$ cat src/rtl/jtpopeye_objdma.sv
// Object DMA: on a VB rise, borrows the Z80 bus and copies LEN bytes of main RAM into the object buffer.
// Optional JTPOPEYE_OBJDMA_DBLBUF_EN toggles obj_bank after each completed transfer.
module jtpopeye_objdma #(
  parameter logic [9:0] LEN = 10'd768
) (
  input  logic       rst_n,
  input  logic       clk,
  input  logic       cpu_cen,
  input  logic       VB,
  output logic       busrq_n,
  input  logic       busak_n,
  output logic       dma_cs,
  output logic [9:0] AD_DMA,
  input  logic [7:0] DD_DMA,
  output logic [9:0] obj_addr,
  output logic [7:0] obj_data,
  output logic       obj_we,
  output logic       obj_bank,
  output logic       INITEO,
  output logic       dma_done
);

  typedef enum logic [1:0] {IDLE, REQ, XFER, DRAIN} state_t;

  state_t     state_q, state_d;
  logic       vb_q, vb_d;
  logic [9:0] cnt_q, cnt_d;
  logic       drain_q, drain_d;
  logic [9:0] ad_q, ad_d;
  logic       vld_p0_q, vld_p0_d, vld_p1_q, vld_p1_d;
  logic [9:0] addr_p0_q, addr_p0_d, addr_p1_q, addr_p1_d;
  logic       we_q, we_d;
  logic [9:0] waddr_q, waddr_d;
  logic [7:0] wdata_q, wdata_d;
  logic       done_q, done_d;

  always_ff @(posedge clk or negedge rst_n) begin
    if (!rst_n) begin
      state_q  <= IDLE;
      vb_q     <= 1'b0;
      cnt_q    <= 10'd0;
      drain_q  <= 1'b0;
      ad_q     <= 10'd0;
      vld_p0_q <= 1'b0;
      vld_p1_q <= 1'b0;
      we_q     <= 1'b0;
      waddr_q  <= 10'd0;
      wdata_q  <= 8'd0;
      done_q   <= 1'b0;
    end else begin
      state_q  <= state_d;
      vb_q     <= vb_d;
      cnt_q    <= cnt_d;
      drain_q  <= drain_d;
      ad_q     <= ad_d;
      vld_p0_q <= vld_p0_d;
      vld_p1_q <= vld_p1_d;
      we_q     <= we_d;
      waddr_q  <= waddr_d;
      wdata_q  <= wdata_d;
      done_q   <= done_d;
    end
  end

  // Issued-address pipeline; only the valid bits need a reset
  always_ff @(posedge clk) begin
    addr_p0_q <= addr_p0_d;
    addr_p1_q <= addr_p1_d;
  end

  always_comb begin
    state_d = state_q;
    if (cpu_cen) begin
      case (state_q)
        IDLE:    if (VB && !vb_q) state_d = REQ;
        REQ:     if (!busak_n) state_d = XFER;
        XFER:    if (busak_n) state_d = IDLE;
                 else if (cnt_q == LEN - 10'd1) state_d = DRAIN;
        DRAIN:   if (busak_n || drain_q) state_d = IDLE;
        default: state_d = IDLE;
      endcase
    end
  end

  always_comb begin
    vb_d      = vb_q;
    cnt_d     = cnt_q;
    drain_d   = drain_q;
    ad_d      = ad_q;
    vld_p0_d  = vld_p0_q;
    vld_p1_d  = vld_p1_q;
    addr_p0_d = addr_p0_q;
    addr_p1_d = addr_p1_q;
    we_d      = 1'b0;
    waddr_d   = waddr_q;
    wdata_d   = wdata_q;
    done_d    = 1'b0;
    if (cpu_cen) begin
      vb_d = VB;
      if ((state_q == XFER || state_q == DRAIN) && !busak_n) begin
        // Data for an address issued two cens ago is on DD_DMA now
        vld_p1_d  = vld_p0_q;
        addr_p1_d = addr_p0_q;
        if (vld_p1_q) begin
          we_d    = 1'b1;
          waddr_d = addr_p1_q;
          wdata_d = DD_DMA;
        end
        if (state_q == XFER) begin
          ad_d      = cnt_q;
          vld_p0_d  = 1'b1;
          addr_p0_d = cnt_q;
          if (cnt_q != LEN - 10'd1) cnt_d = cnt_q + 10'd1;
        end else begin
          vld_p0_d = 1'b0;
          drain_d  = 1'b1;
          done_d   = drain_q;
        end
      end else begin
        cnt_d    = 10'd0;
        drain_d  = 1'b0;
        vld_p0_d = 1'b0;
        vld_p1_d = 1'b0;
      end
    end
  end

  always_comb begin
    busrq_n = (state_q == IDLE);
    dma_cs  = (state_q == XFER) || (state_q == DRAIN);
    INITEO  = (state_q != IDLE);
  end

  assign AD_DMA   = ad_q;
  assign obj_we   = we_q;
  assign obj_addr = waddr_q;
  assign obj_data = wdata_q;
  assign dma_done = done_q;

`ifdef JTPOPEYE_OBJDMA_DBLBUF_EN
  logic bank_q, bank_d;

  always_comb begin
    bank_d = bank_q ^ done_d;
  end

  always_ff @(posedge clk or negedge rst_n) begin
    if (!rst_n) bank_q <= 1'b0;
    else        bank_q <= bank_d;
  end

  assign obj_bank = bank_q;
`else
  assign obj_bank = 1'b0;
`endif

endmodule

$ cat config.mk
export PLATFORM = asap7
export DESIGN_NAME = jtpopeye_objdma
export DESIGN_NICKNAME = d
export VERILOG_FILES = /design/src/rtl/jtpopeye_objdma.sv
export SDC_FILE = /design/constraint.sdc
export NUM_CORES = 1
export LEC_CHECK = 0
export CORE_ASPECT_RATIO = 0.6
export CORE_UTILIZATION = 35
export CORNER = BC
export CTS_CLUSTER_DIAMETER = 20
export DETAILED_ROUTE_END_ITERATION = 10
export DONT_BUFFER_PORTS = 1
export PLACE_DENSITY_LB_ADDON = 0.3
export REMOVE_ABC_BUFFERS = 1
export SLEW_MARGIN = 20
export SYNTH_ARGS = -nofsm -noshare
export SYNTH_HDL_FRONTEND = slang
export SYNTH_SLANG_ARGS = --single-unit
$ cat constraint.sdc
# times in ps, capacitances in fF
create_clock -name clk -period 324 [get_ports clk]
set_clock_uncertainty 15 [all_clocks]
set_input_delay 48.6 -clock clk [delete_from_list [all_inputs] [get_ports clk]]
set_output_delay 48.6 -clock clk [all_outputs]
set_load 2 [all_outputs]
$ cat asap7_excerpts/config.mk
# Some lines of asap7/config.mk
# A value set with ?= is a default, which the design's own settings replace.
export DONT_USE_CELLS          = *x1p*_ASAP7* *xp*_ASAP7*
export DONT_USE_CELLS          += SDF* ICG*
export MIN_ROUTING_LAYER       ?= M2
export MIN_CLK_ROUTING_LAYER   ?= M4
export MAX_ROUTING_LAYER       ?= M7
$ cat asap7_excerpts/tech.lef
# Some lines of asap7/lef/asap7_tech_1x_201209.lef
LAYER M2
  TYPE ROUTING ;
  DIRECTION HORIZONTAL ;
  WIDTH 0.018 ;
  PITCH 0.045 0.036 ;
END M2
LAYER M3
  TYPE ROUTING ;
  DIRECTION VERTICAL ;
  PITCH 0.036 ;
  WIDTH 0.018 ;
END M3
LAYER M4
  TYPE ROUTING ;
  DIRECTION HORIZONTAL ;
  PITCH 0.048 ;
  WIDTH 0.024 ;
END M4
LAYER M5
  TYPE ROUTING ;
  DIRECTION VERTICAL ;
  PITCH 0.048 ;
  WIDTH 0.024 ;
END M5
LAYER M6
  TYPE ROUTING ;
  DIRECTION HORIZONTAL ;
  PITCH 0.064 ;
  WIDTH 0.032 ;
END M6
LAYER M7
  TYPE ROUTING ;
  DIRECTION VERTICAL ;
  PITCH 0.064 ;
  WIDTH 0.032 ;
  TYPE ROUTING ;
  DIRECTION VERTICAL ;
END M7
# Some lines of asap7/lef/asap7sc7p5t_28_R_1x_220121a.lef
SITE asap7sc7p5t
  CLASS CORE ;
  SIZE 0.054 BY 0.270 ;
END asap7sc7p5t
$ cat asap7_excerpts/setRC.tcl
# Some lines of asap7/setRC.tcl
# Resistance in kohm and capacitance in fF, per um of wire. Final timing uses extracted values instead.
set_layer_rc -layer M2 -resistance 4.62311E-02 -capacitance 1.84542E-01
set_layer_rc -layer M3 -resistance 3.63251E-02 -capacitance 1.53955E-01
set_layer_rc -layer M4 -resistance 2.03083E-02 -capacitance 1.89434E-01
set_layer_rc -layer M5 -resistance 1.93005E-02 -capacitance 1.71593E-01
set_layer_rc -layer M6 -resistance 1.18619E-02 -capacitance 1.76146E-01
set_layer_rc -layer M7 -resistance 1.25311E-02 -capacitance 1.47030E-01
set_wire_rc -signal -resistance 3.23151E-02 -capacitance 1.73323E-01
set_wire_rc -clock -resistance 5.13971E-02 -capacitance 1.44549E-01
$ cat asap7_excerpts/cells.lib
/* Parts of the Liberty data used for synthesis and timing (excerpt, values as in the source). It
   holds, for a selection of cell families, the type with the most total area after synthesis of run
   1. Some cells of the worst setup path after synthesis of run 1 are included. Delay tables are
   given for some arcs of that path, cut to the rows and columns near its slews and loads. Of an
   arc's conditions, only those that set its delay on the path are kept. All files have the units
   and conditions of the first. Everything else is left out. */
/* asap7/lib/NLDM/asap7sc7p5t_AO_RVT_FF_nldm_211120.lib.gz */
library (asap7sc7p5t_AO_RVT_FF_nldm_211120) {
  delay_model : table_lookup;
  capacitive_load_unit (1,ff);
  leakage_power_unit : "1pW";
  time_unit : "1ps";
  voltage_unit : "1V";
  nom_temperature : 0;
  nom_voltage : 0.77;
  operating_conditions (PVT_0P77V_0C) {
    process : 1;
    temperature : 0;
    voltage : 0.77;
  }
  cell (AOI21x1_ASAP7_75t_R) {
    area : 0.11664;
    leakage_power () {
      value : 80.7926;
    }
    pin (Y) {
      direction : output;
      function : "(!A1 * !B) + (!A2 * !B)";
      max_capacitance : 23.04;
    }
    pin (A1) {
      direction : input;
      capacitance : 1.23979;
    }
    pin (A2) {
      direction : input;
      capacitance : 1.08977;
    }
    pin (B) {
      direction : input;
      capacitance : 1.24162;
    }
  }
}
/* asap7/lib/NLDM/asap7sc7p5t_INVBUF_RVT_FF_nldm_220122.lib.gz */
library (asap7sc7p5t_INVBUF_RVT_FF_nldm_211120) {
  lu_table_template (delay_template_7x7_x1) {
    variable_1 : input_net_transition;
    variable_2 : total_output_net_capacitance;
  }
  cell (BUFx6f_ASAP7_75t_R) {
    area : 0.1458;
    pin (Y) {
      direction : output;
      function : "A";
      max_capacitance : 184.32;
      timing () {
        related_pin : "A";
        timing_sense : positive_unate;
        timing_type : combinational;
        cell_rise (delay_template_7x7_x1) {
          index_1 ("5, 10, 20");
          index_2 ("5.76, 11.52, 23.04");
          values ( \
            "12.8783, 15.8158, 21.211", \
            "14.4453, 17.3573, 22.7503", \
            "17.0001, 19.9247, 25.3504" \
          );
        }
      }
    }
    pin (A) {
      direction : input;
      capacitance : 1.33316;
    }
  }
  cell (INVx1_ASAP7_75t_R) {
    area : 0.04374;
    leakage_power () {
      value : 32.6162;
    }
    pin (Y) {
      direction : output;
      function : "!A";
      max_capacitance : 46.08;
    }
    pin (A) {
      direction : input;
      capacitance : 0.683716;
    }
  }
  cell (INVx2_ASAP7_75t_R) {
    area : 0.05832;
    pin (Y) {
      direction : output;
      function : "!A";
      max_capacitance : 92.16;
      timing () {
        related_pin : "A";
        timing_sense : negative_unate;
        timing_type : combinational;
        cell_fall (delay_template_7x7_x1) {
          index_1 ("5, 10");
          index_2 ("1.44, 2.88");
          values ( \
            "4.47426, 6.20442", \
            "5.5889, 7.70026" \
          );
        }
      }
    }
    pin (A) {
      direction : input;
      capacitance : 1.32045;
    }
  }
}
/* asap7/lib/NLDM/asap7sc7p5t_OA_RVT_FF_nldm_211120.lib.gz */
library (asap7sc7p5t_OA_RVT_FF_nldm_211120) {
  lu_table_template (delay_template_7x7_x1) {
    variable_1 : input_net_transition;
    variable_2 : total_output_net_capacitance;
  }
  cell (OA21x2_ASAP7_75t_R) {
    area : 0.10206;
    pin (Y) {
      direction : output;
      function : "(A1 * B) + (A2 * B)";
      max_capacitance : 92.16;
      timing () {
        related_pin : "B";
        timing_sense : positive_unate;
        timing_type : combinational;
        when : "(A1 * !A2)";
        cell_rise (delay_template_7x7_x1) {
          index_1 ("10, 20");
          index_2 ("1.44, 2.88");
          values ( \
            "17.1387, 19.688", \
            "18.9316, 21.4773" \
          );
        }
      }
    }
    pin (A1) {
      direction : input;
      capacitance : 0.618357;
    }
    pin (A2) {
      direction : input;
      capacitance : 0.64849;
    }
    pin (B) {
      direction : input;
      capacitance : 0.636321;
    }
  }
}
/* asap7/lib/NLDM/asap7sc7p5t_SIMPLE_RVT_FF_nldm_211120.lib.gz */
library (asap7sc7p5t_SIMPLE_RVT_FF_nldm_250407) {
  lu_table_template (delay_template_7x7) {
    variable_1 : input_net_transition;
    variable_2 : total_output_net_capacitance;
  }
  cell (AND3x1_ASAP7_75t_R) {
    area : 0.08748;
    cell_leakage_power : 64.4823;
    leakage_power () {
      value : 64.4823;
    }
    pin (Y) {
      direction : output;
      function : "(A * B * C)";
      max_capacitance : 46.08;
    }
    pin (A) {
      direction : input;
      capacitance : 0.653322;
    }
    pin (B) {
      direction : input;
      capacitance : 0.612447;
    }
    pin (C) {
      direction : input;
      capacitance : 0.645417;
    }
  }
  cell (NOR2x2_ASAP7_75t_R) {
    area : 0.1458;
    pin (Y) {
      direction : output;
      function : "(!A * !B)";
      max_capacitance : 92.16;
      timing () {
        related_pin : "A";
        timing_sense : negative_unate;
        timing_type : combinational;
        cell_fall (delay_template_7x7) {
          index_1 ("5, 10");
          index_2 ("2.88, 5.76");
          values ( \
            "8.73211, 12.1946", \
            "10.2645, 13.7471" \
          );
        }
      }
    }
    pin (A) {
      direction : input;
      capacitance : 2.10831;
    }
    pin (B) {
      direction : input;
      capacitance : 2.22658;
    }
  }
}
/* asap7/lib/NLDM/asap7sc7p5t_SEQ_RVT_FF_nldm_220123.lib */
library (asap7sc7p5t_SEQ_RVT_FF_nldm_220123) {
  cell (DFFASRHQNx1_ASAP7_75t_R) {
    area : 0.37908;
    leakage_power () {
      value : 190.671;
    }
    pin (QN) {
      direction : output;
      function : "IQN";
      max_capacitance : 46.08;
    }
    pin (CLK) {
      direction : input;
      capacitance : 0.503152;
    }
    pin (D) {
      direction : input;
      capacitance : 0.623429;
    }
    pin (RESETN) {
      direction : input;
      capacitance : 0.802909;
    }
    pin (SETN) {
      direction : input;
      capacitance : 1.16446;
    }
    ff (IQN,IQNN) {
      clear : "!SETN";
      clocked_on : "CLK";
      next_state : "!D";
      preset : "!RESETN";
    }
  }
}
==> The excerpt's cells in the synthesized netlist of run 1 <==
{ "synth_cell_usage": {"columns": ["cell_type", "count", "total_area_um2"], "rows": [
  ["DFFASRHQNx1", 46, 17.438],
  ["AOI21x1", 32, 3.732],
  ["AND3x1", 22, 1.925],
  ["INVx1", 44, 1.925],
  ["OA21x2", 11, 1.123],
  ["BUFx6f", 3, 0.437],
  ["NOR2x2", 1, 0.146],
  ["INVx2", 1, 0.058],
  ["types not in the excerpt (24)", 127, 16.432],
  ["all cells", 287, 43.215]
]} }

==> Cell delays on the worst setup path before layout of run 1 <==
OpenSTA, ideal clock, no wires.
{ "synth_launch": {"path_kind": "reg2reg", "launch_clock_arrival_ps": 0.0} }
{ "synth_path_arcs": {"columns": ["cell_type", "pins", "edge_in_out", "input_slew_ps", "fanout", "load_fF", "cell_delay_ps"], "rows": [
  ["DFFASRHQNx1", "CLK to QN", "rise to rise", 0.0, 1, 1.33, 38.4],
  ["BUFx6f", "A to Y", "rise to rise", 17.7, 6, 6.22, 16.6],
  ["NOR2x2", "A to Y", "rise to fall", 9.8, 7, 5.72, 13.7],
  ["NAND2x2", "B to Y", "fall to rise", 18.8, 3, 2.25, 11.4],
  ["OR2x2", "B to Y", "rise to rise", 12.8, 1, 1.33, 15.6],
  ["BUFx6f", "A to Y", "rise to rise", 7.8, 9, 6.39, 14.1],
  ["INVx2", "A to Y", "rise to fall", 9.8, 2, 2.02, 6.4],
  ["BUFx3", "A to Y", "fall to fall", 7.4, 10, 10.37, 21.1],
  ["NAND2x1", "B to Y", "fall to rise", 20.1, 1, 0.64, 9.7],
  ["OA21x2", "B to Y", "rise to rise", 12.7, 1, 0.62, 16.2]
]} }
{ "synth_capture": {"t_arrival_ps": 163.3, "required_ps": 294.3, "slack_ps": 131.0} }

==> results of run 1 <==
-- cell usage after synthesis, types with 2 or more instances --
| library cell | instances | area (sq um) |
|---|---|---|
| AND2x2 | 11 | 0.9623 |
| AND3x1 | 22 | 1.925 |
| AND4x1 | 2 | 0.2041 |
| AO21x1 | 14 | 1.225 |
| AO221x1 | 8 | 1.166 |
| AO32x1 | 9 | 1.050 |
| AOI21x1 | 32 | 3.732 |
| AOI22x1 | 2 | 0.2916 |
| BUFx2 | 14 | 1.021 |
| BUFx3 | 2 | 0.1750 |
| BUFx6f | 3 | 0.4374 |
| DFFASRHQNx1 | 46 | 17.44 |
| DFFHQNx1 | 20 | 5.832 |
| INVx1 | 44 | 1.925 |
| NAND2x1 | 13 | 1.137 |
| NOR2x1 | 11 | 0.9623 |
| OA21x2 | 11 | 1.123 |
| OAI21x1 | 2 | 0.2333 |
| OR2x2 | 5 | 0.4374 |
| OR3x1 | 3 | 0.2624 |
| OR4x1 | 2 | 0.2041 |
-- cell families (layout without fill, tap and decap cells) --
family / Yosys count / after routing / share of synthesized area (%)
and+or+nand+nor: 73 / 73 / 15.42
DFF: 66 / 66 / 53.85
other: 2 / 47 / 0.2024
buffers and inverters: 65 / 80 / 8.974
AOI/OAI and AO/OA: 81 / 81 / 21.56
-- routing by layer --
metal	global-route usage [%]	up-vias	wire, microns
M1	-	1017	-
M2	14.50	1534	350
M3	9.343	174	316
M4	3.282	31	103
M5	2.113	0	24
M6	0	0	0
M7	0	-	0
-- layout make-up --
class	instances	area, sq um
Fill cell	597	71.31
Sequential cell	66	23.27
Multi-Input combinational cell	154	15.98
Tie cell	47	2.056
Inverter	45	1.983
Clock buffer	15	1.823
Tap cell	62	1.808
Timing Repair Buffer	19	1.473
Clock inverter	1	0.07290
-- report_power, final --
group          internal [uW]  leakage [uW]  switching [uW]  total, uW
clock network            138       0.00152             107        245
registers                446       0.00802            86.7        533
logic                    112        0.0118             159        271
total                    696        0.0213             353       1050
-- path summary, 6_finish.rpt --
check / from / end / slack (ps) / depth (start not counted)
setup reg to reg: state_q[1]$_DFFE_PN0P_ / obj_addr[0]$_DFFE_PN0P_ / 57 / 6
min in group asynchronous: rst_n / obj_addr[8]$_DFFE_PN0P_ / 13 / 1
setup / recovery: state_q[1]$_DFFE_PN0P_ / obj_addr[0]$_DFFE_PN0P_ / 57 / 6
max in group asynchronous: rst_n / cnt_q[5]$_DFFE_PN0P_ / 245 / 1
hold / removal: cpu_cen / addr_p1_q[3]$_DFFE_PP_ / 3 / 2
hold reg to reg: addr_p0_q[1]$_DFFE_PP_ / addr_p0_q[1]$_DFFE_PP_ / 21 / 1
-- metrics by stage --
step | power (uW) | worst slack [ps]
finish | 1049 | 56.70
CTS | 1058 | 58.74
global placement | 802.2 | 68.19
detailed placement | 805.4 | 62.26
floorplan | 767.7 | 45.62
global route | 1087 | 44.56
-- sequential cells by signal (all words and copies together) (netlist names) --
| register | count |
|---|---|
| AD_DMA | 10 |
| addr_p0_q | 10 |
| addr_p1_q | 10 |
| cnt_q | 10 |
| dma_done | 1 |
| drain_q | 1 |
| obj_addr | 10 |
| obj_data | 8 |
| obj_we | 1 |
| state_q | 2 |
| vb_q | 1 |
| vld_p0_q | 1 |
| vld_p1_q | 1 |
-- what timing repair did --
item / in CTS / in global routing
endpoints found under the setup margin: 0 / 0
hold buffers: 15 / 2
endpoints found under the hold margin: 60 / 2
==> flow_summary.json, run 1 <==
{
  "run_status": "finished, final reports clean",
  "final_util_pct": 40.46,
  "yosysUniqueCellTypes": 32,
  "ant_nets": 0,
  "layout-drive-gt1-share_pct": 19.31,
  "critPathTopFamily": "simple AND/OR/NAND/NOR gates",
  "drv_slew": 0,
  "dieWidth_microns": 16.35,
  "irDropWorstVdd_mv": 4.429,
  "area_growth_pct": 12.15,
  "nets": 355,
  "synth_seq_area_share_pct": 53.85,
  "setup_tns_ps": 0,
  "port_buffers": 0,
  "whs_ps": 3.254,
  "cp_slowest_stage_delay_ps": 63,
  "postSynthAreaPerCell_sq_um": 0.1506,
  "synth_seq_cells": 66,
  "cp_cell_sequence": "NOR2x2, NAND2x2, OR2x2, INVx2, NAND2x1, OA21x2",
  "arrival_ps": 284,
  "dp_cells": 376,
  "post_dp_cell_area_sq_um": 45.33,
  "finalNonFillerCells": 409,
  "dr.pass1.iters": 4,
  "grt_setup_unrepaired": "false",
  "maxSlewHeadroom_pct": 50.29,
  "drc": 0,
  "start_kind": "flop",
  "final_area_sq_um": 48.46,
  "min_period_ps": 267.3,
  "diodes": 0,
  "core_sq_um": 119.8,
  "gp_congestion": 0.5669,
  "tightest_slew_ps": 159.1,
  "cts_htree_levels": 3,
  "cts_root_buf": "BUFx4",
  "grt_max_degree": 47,
  "hold_viol_final": 0,
  "maxCapViolCount": 0,
  "path_clk_slew_ps": 17,
  "vias_per_cell": 6.738,
  "setup_viol": 0,
  "postCtsSetupBuffers": 0,
  "drt-initial-drc-count": 79,
  "worst-path-buf-inv": 1,
  "dr_total_vias": 2756,
  "clk_path_buf_depth": 2,
  "path_class": "flop to flop",
  "final_cell_mix": "46 x DFFASRHQNx1, 46 x TIEHIx1, 44 x INVx1, 32 x AOI21x1, 22 x AND3x1",
  "cts_tree": "built",
  "grt_usage_pct": 5.877,
  "place_hpwl_microns": 534.8,
  "fp.dieArea_sq_um": 173.4,
  "avgRoutedWirePerCell_microns": 1.941,
  "cts_buffers": 9,
  "grt_pass1_vias": 2533,
  "cp-end-kind": "flop",
  "grt_pass1_wl_microns": 1261,
  "grt.overflow.total": 0,
  "cts-resized-gates": 0,
  "min_period_over_period_pct": 82.50,
  "clkSinkCount": 66,
  "synthFlopType": "DFFASRHQNx1",
  "p_per_area_mw_per_mm2": 21650,
  "start_util_pct": 36.08,
  "wl_microns": 794,
  "netlist_area_sq_um": 43.22,
  "holdCritPathClass": "input port to flop",
  "clk_latency_ps": 46,
  "rows": 31,
  "async_flop_share_pct": 69.70,
  "syn_inst": 287,
  "critical_path.max_fanout": 29,
  "crit_slowest_cell": "DFFASRHQNx1",
  "leakage_uw": 0.02134,
  "crit_required_ps": 341,
  "yosys_warnings": 1,
  "max_freq_ghz": 3.741,
  "die_y_microns": 10.61,
  "ios": 47
}
No activity file was read; power rests on OpenSTA's default activity.
==> inputs of run 2 (changes only) <==
==> constraint.sdc (replaced) <==
# times in ps, capacitances in fF
create_clock -name clk -period 270 [get_ports clk]
set_clock_uncertainty 15 [all_clocks]
set_input_delay 40.5 -clock clk [delete_from_list [all_inputs] [get_ports clk]]
set_output_delay 40.5 -clock clk [all_outputs]
set_load 2 [all_outputs]
==> run 2 against run 1 <==
  * Maximum frequency rose by 12%
  * Critical path depth is the same
  * Via count grew 0.33%
  * Cell count unchanged
  * Setup slack got worse by 24 ps
  * Global-route usage fell by 0.16 points
  * Sequential power up 18%
  * Die area did not move
  * Core utilization is essentially flat
  * Register-to-register slack worse by 24 ps
  * Final area about the same
==> flow_summary.json, run 2 (synthesis results as in run 1) <==
{
  "whs_ps": 2.685,
  "cts_tree": "built",
  "wl_m4_microns": 114,
  "holdPathStages": 2,
  "dp_cells": 378,
  "path_class": "flop to flop",
  "grt_setup_unrepaired": "false",
  "ios": 47,
  "die_y_microns": 10.61,
  "rows": 31,
  "run_status": "finished, final reports clean",
  "wl_m2_microns": 333,
  "gp_congestion": 0.5363,
  "n_fill_cell": 604,
  "dr_total_vias": 2765,
  "irDropWorstVdd_mv": 5.509,
  "drt-initial-drc-count": 101,
  "postCtsSetupBuffers": 0,
  "grt_pass1_vias": 2511,
  "dr.pass1.iters": 4,
  "start_kind": "flop",
  "dieWidth_microns": 16.35,
  "min_period_ps": 237.7,
  "cts_buffers": 9,
  "vias_per_cell": 6.760,
  "fp.dieArea_sq_um": 173.4,
  "avgRoutedWirePerCell_microns": 1.895,
  "final_cell_mix": "46 x DFFASRHQNx1, 46 x TIEHIx1, 44 x INVx1, 32 x AOI21x1, 22 x AND3x1",
  "core_sq_um": 119.8,
  "setup_viol": 0,
  "clockPowerShare_pct": 22.8,
  "maxCapViolCount": 0,
  "cts_root_buf": "BUFx4",
  "grt_max_degree": 47,
  "pwr-share-comb_pct": 27.3,
  "reg2regPathDepth": 6,
  "p_per_area_mw_per_mm2": 25920,
  "place_hpwl_microns": 530.4,
  "min_to": "addr_p1_q[8]$_DFFE_PP_",
  "area_growth_pct": 12.25,
  "ant_nets": 0,
  "arrival_ps": 254,
  "cp-end-kind": "flop",
  "hold_viol_final": 0,
  "grt_pass1_wl_microns": 1237,
  "holdCritPathClass": "input port to flop",
  "tightest_slew_ps": 158.0,
  "r2r-start": "state_q[1]$_DFFE_PN0P_",
  "crit_required_ps": 286,
  "drc": 0,
  "diodes": 0,
  "cts-resized-gates": 0,
  "min_period_over_period_pct": 88.05,
  "start_util_pct": 36.08,
  "multiInputGateArea_sq_um": 15.98,
  "min_from": "cpu_cen",
  "max_freq_ghz": 4.207,
  "grt.overflow.total": 0,
  "drv_slew": 0,
  "maxSlewHeadroom_pct": 50.64,
  "layout-drive-gt1-share_pct": 19.31,
  "m3_length_microns": 304,
  "clkSinkCount": 66,
  "finalNonFillerCells": 409,
  "clk_latency_ps": 46,
  "grt_usage_pct": 5.712,
  "p_int_uw": 835.7,
  "ff_latch_area_sq_um": 23.27,
  "critical_path.max_fanout": 29,
  "cts_htree_levels": 3,
  "nets": 357,
  "clk_path_buf_depth": 2,
  "leakage_uw": 0.02140,
  "switching_share_pct": 33.52,
  "wl_microns": 775,
  "final_area_sq_um": 48.51,
  "p_sw_uw": 421.4,
  "port_buffers": 0,
  "path_clk_slew_ps": 16,
  "p_seq_share_pct": 49.9,
  "post_dp_cell_area_sq_um": 45.50,
  "reg2reg_to": "obj_data[5]$_DFFE_PN0P_",
  "rrSetupSlack_ps": 32
}
[run 2: layout make-up]
class                           count  share of cell area, %
Tie cell                           47                  4.238
Multi-Input combinational cell    154                  32.94
Timing Repair Buffer               21                  3.396
Clock buffer                       13                  3.487
Sequential cell                    66                  47.97
Inverter                           45                  4.088
Tap cell                           62                  3.727
Clock inverter                      1                 0.1503
[run 2: metal layers]
metal	part of all wire [%]	global-route usage, %	up-vias
M1	-	-	1019
M2	43	14.41	1548
M3	39	8.838	173
M4	15	3.532	25
M5	3.0	1.652	0
M6	0	0	0
M7	0	0	-
[run 2: critical path: stages (launching register included)]
cell and delay, ps:
DFFASRHQNx1 50, NOR2x2 14, NAND2x2 20, OR2x2 34
INVx2 42, AND2x2 26, AO21x1 12
[run 2: what timing repair did]
action / CTS / global route
hold endpoints to repair: 70 / 1
setup endpoints to repair: 0 / 0
hold buffers: 16 / 1
[run 2: power groups by stage]
| stage | logic [uW] | registers, uW | clock network, uW |
|---|---|---|---|
| after floorplan | 282 | 639 | 0 |
| after global placement | 331 | 639 | 0 |
| after detailed placement | 334 | 639 | 0 |
| after CTS | 348 | 629 | 291 |
| after global routing | 366 | 636 | 302 |
| final | 343 | 627 | 286 |
[run 2: worst max path at each step]
stage | start | to | slack, ps | cells past startpoint
2_1_floorplan | state_q[1]$_DFFE_PN0P_ | obj_addr[0]$_DFFE_PN0P_ | -8 | 6
3_3_place_gp | state_q[1]$_DFFE_PN0P_ | obj_data[5]$_DFFE_PN0P_ | 39 | 6
3_5_place_dp | state_q[1]$_DFFE_PN0P_ | obj_addr[0]$_DFFE_PN0P_ | 37 | 6
4_1_cts | state_q[1]$_DFFE_PN0P_ | obj_data[5]$_DFFE_PN0P_ | 33 | 6
5_1_grt | state_q[1]$_DFFE_PN0P_ | obj_addr[1]$_DFFE_PN0P_ | 21 | 6
6_report | state_q[1]$_DFFE_PN0P_ | obj_data[5]$_DFFE_PN0P_ | 32 | 6
[run 2: stage by stage]
stage	total power [uW]	TNS [ps]	worst slack, ps	utilization, %
after detailed placement	972.5	0	36.70	37.99
final	1257	0	32.28	40.50
after global placement	970.0	0	38.72	37.99
after CTS	1268	0	32.96	40.44
after global routing	1303	0	20.62	40.50
after floorplan	921.3	-150.0	-8.377	-
==> inputs of run 3 (changes only) <==
--- a/config.mk
+++ b/config.mk
@@ -9,10 +9,10 @@
 export CORE_UTILIZATION = 35
 export CORNER = BC
 export CTS_CLUSTER_DIAMETER = 20
+export CTS_CLUSTER_SIZE = 40
 export DETAILED_ROUTE_END_ITERATION = 10
 export DONT_BUFFER_PORTS = 1
 export PLACE_DENSITY_LB_ADDON = 0.3
-export REMOVE_ABC_BUFFERS = 1
 export SLEW_MARGIN = 20
 export SYNTH_ARGS = -nofsm -noshare
 export SYNTH_HDL_FRONTEND = slang
==> constraint.sdc (replaced) <==
# times in ps, capacitances in fF
create_clock -name clk -period 260 [get_ports clk]
set_clock_uncertainty 15 [all_clocks]
set_input_delay 39 -clock clk [delete_from_list [all_inputs] [get_ports clk]]
set_output_delay 39 -clock clk [all_outputs]
set_load 2 [all_outputs]
==> run 3 against run 2 <==
  * Sequential power increased by 4.1%
  * Die area unchanged
  * Cell count rose by 2.7%
  * Final area is 1.8% higher
  * Sequential share of layout area shrank 0.84 points
  * Via count rose by 2.5%
  * First-iteration DRC count down 24%
  * Hold slack gained 0.94 ps
  * Highest routed layer unchanged
  * Routed wire length grew 4.8%
  * Critical path depth grew 1
==> flow_summary.json, run 3 (synthesis results as in run 1) <==
{
  "final_area_sq_um": 49.37,
  "grt_usage_pct": 5.988,
  "multiInputGateArea_sq_um": 15.98,
  "drc": 0,
  "p_sw_uw": 452.1,
  "post_dp_cell_area_sq_um": 45.56,
  "cts_htree_levels": 3,
  "gp_congestion": 0.5453,
  "pwr-share-comb_pct": 27.4,
  "cts_tree": "built",
  "clockPowerShare_pct": 23.1,
  "fp.dieArea_sq_um": 173.4,
  "grt.overflow.total": 0,
  "cts_buffers": 9,
  "place_hpwl_microns": 562.6,
  "p_seq_share_pct": 49.4,
  "grt_pass1_vias": 2593,
  "arrival_ps": 262,
  "maxCapViolCount": 0,
  "nets": 366,
  "cp-end-kind": "flop",
  "start_util_pct": 36.08,
  "wl_m2_microns": 347,
  "avgRoutedWirePerCell_microns": 1.933,
  "tightest_slew_ps": 166.4,
  "dp_cells": 378,
  "area_growth_pct": 14.24,
  "min_period_over_period_pct": 93.86,
  "dieWidth_microns": 16.35,
  "holdCritPathClass": "input port to async pin",
  "hold_viol_final": 0,
  "ff_latch_area_sq_um": 23.27,
  "grt_setup_unrepaired": "false",
  "rows": 31,
  "drv_slew": 0,
  "reg2reg_to": "obj_data[7]$_DFFE_PN0P_",
  "path_class": "flop to flop",
  "core_sq_um": 119.8,
  "maxSlewHeadroom_pct": 48.01,
  "start_kind": "flop",
  "dr.pass1.iters": 4,
  "setup_viol": 0,
  "grt_max_degree": 47,
  "place_ws_ps": 17.40,
  "reg2regPathDepth": 7,
  "clkSinkCount": 66,
  "vias_per_cell": 6.750,
  "drt-initial-drc-count": 77,
  "critical_path.max_fanout": 29,
  "p_per_area_mw_per_mm2": 26770,
  "irDropWorstVdd_mv": 6.326,
  "leakage_uw": 0.02214,
  "max_freq_ghz": 4.098,
  "r2r-start": "state_q[1]$_DFFE_PN0P_",
  "crit_required_ps": 277,
  "fin_ws_ps": 15.96,
  "clk_path_buf_depth": 2,
  "grt_pass1_wl_microns": 1299,
  "run_status": "finished, final reports clean",
  "port_buffers": 0,
  "clk_latency_ps": 46,
  "die_y_microns": 10.61,
  "ant_nets": 0,
  "ios": 47,
  "n_fill_cell": 600,
  "rrSetupSlack_ps": 16,
  "m3_length_microns": 351,
  "wl_microns": 812,
  "min_period_ps": 244.0,
  "wl_m4_microns": 92,
  "path_clk_slew_ps": 16,
  "setup_tns_ps": 0,
  "top_layer": "M5",
  "final_cell_mix": "46 x DFFASRHQNx1, 46 x TIEHIx1, 44 x INVx1, 32 x AOI21x1, 26 x BUFx2",
  "finalNonFillerCells": 420,
  "switching_share_pct": 34.21,
  "cts_root_buf": "BUFx4",
  "p_int_uw": 869.6,
  "diodes": 0,
  "layout-drive-gt1-share_pct": 21.79,
  "dr_total_vias": 2835
}
==> run 3: cell count changes in the layout (fill, tap and decap cells not counted) <==
cell | previous run | this run
BUFx2 | 18 | 26
INVx3 | 1 | 4
BUFx12 | 3 | 2
BUFx3 | 3 | 2
BUFx4f | 0 | 1
BUFx6f | 1 | 2
BUFx8 | 0 | 1
INVx2 | 1 | 0
==> run 3: final cells by class <==
type | instances | area share [%]
clock buffers | 13 | 3.396
well taps | 62 | 3.662
flip-flops and latches | 66 | 47.14
inverters | 45 | 4.046
multi-input cells | 154 | 32.37
clock inverters | 3 | 0.4430
tie cells | 47 | 4.164
repair buffers | 30 | 4.784
==> run 3: metrics by stage <==
stage	utilization, %	power [uW]	hold WS (ps)
2_1_floorplan	-	977.8	7.097
3_3_place_gp	38.04	1010	8.178
3_5_place_dp	38.04	1014	8.178
4_1_cts	41.02	1332	0.05473
5_1_grt	41.22	1368	5.508
6_report	41.22	1322	3.622
==> run 3: what timing repair did <==
| action | in CTS | in global routing |
|---|---|---|
| setup buffers | 0 | 0 |
| endpoints found under the setup margin | 0 | 6 |
| endpoints found under the hold margin | 71 | 3 |
| resized for setup | 0 | 1 |
| hold buffers | 23 | 3 |
==> run 3: how the worst max path moves through the flow <==
stage | start | slack [ps] | cells past startpoint | endpoint
2_1_floorplan | state_q[1]$_DFFE_PN0P_ | 67 | 9 | obj_addr[1]$_DFFE_PN0P_
3_3_place_gp | state_q[1]$_DFFE_PN0P_ | 22 | 6 | obj_addr[5]$_DFFE_PN0P_
3_5_place_dp | state_q[1]$_DFFE_PN0P_ | 17 | 6 | obj_addr[5]$_DFFE_PN0P_
4_1_cts | state_q[1]$_DFFE_PN0P_ | 5 | 7 | obj_data[7]$_DFFE_PN0P_
5_1_grt | state_q[1]$_DFFE_PN0P_ | 10 | 7 | obj_data[7]$_DFFE_PN0P_
6_report | state_q[1]$_DFFE_PN0P_ | 16 | 7 | obj_data[7]$_DFFE_PN0P_
==> run 3: power groups by stage <==
| stage | Combinational, uW | Sequential, uW | Clock, uW |
|---|---|---|---|
| floorplan | 326 | 652 | 0 |
| global placement | 346 | 664 | 0 |
| detailed placement | 349 | 665 | 0 |
| CTS | 367 | 654 | 311 |
| global route | 384 | 661 | 323 |
| finish | 363 | 653 | 306 |
==> run 3: routing by layer <==
metal  track usage (%)  vias to the layer above
M2               14.47                     1614
M1                   -                     1039
M4               3.510                       26
M7                   0                        -
M5               1.482                        0
M6                   0                        0
M3               10.16                      156
==> run 3: worst max-delay path, cell delays in order, from the launching register on <==
cell	delay, ps
DFFASRHQNx1	50
NOR2x2	22
NAND2x2	26
OR2x2	35
INVx3	30
AND2x2	23
BUFx2	12
AO21x1	10
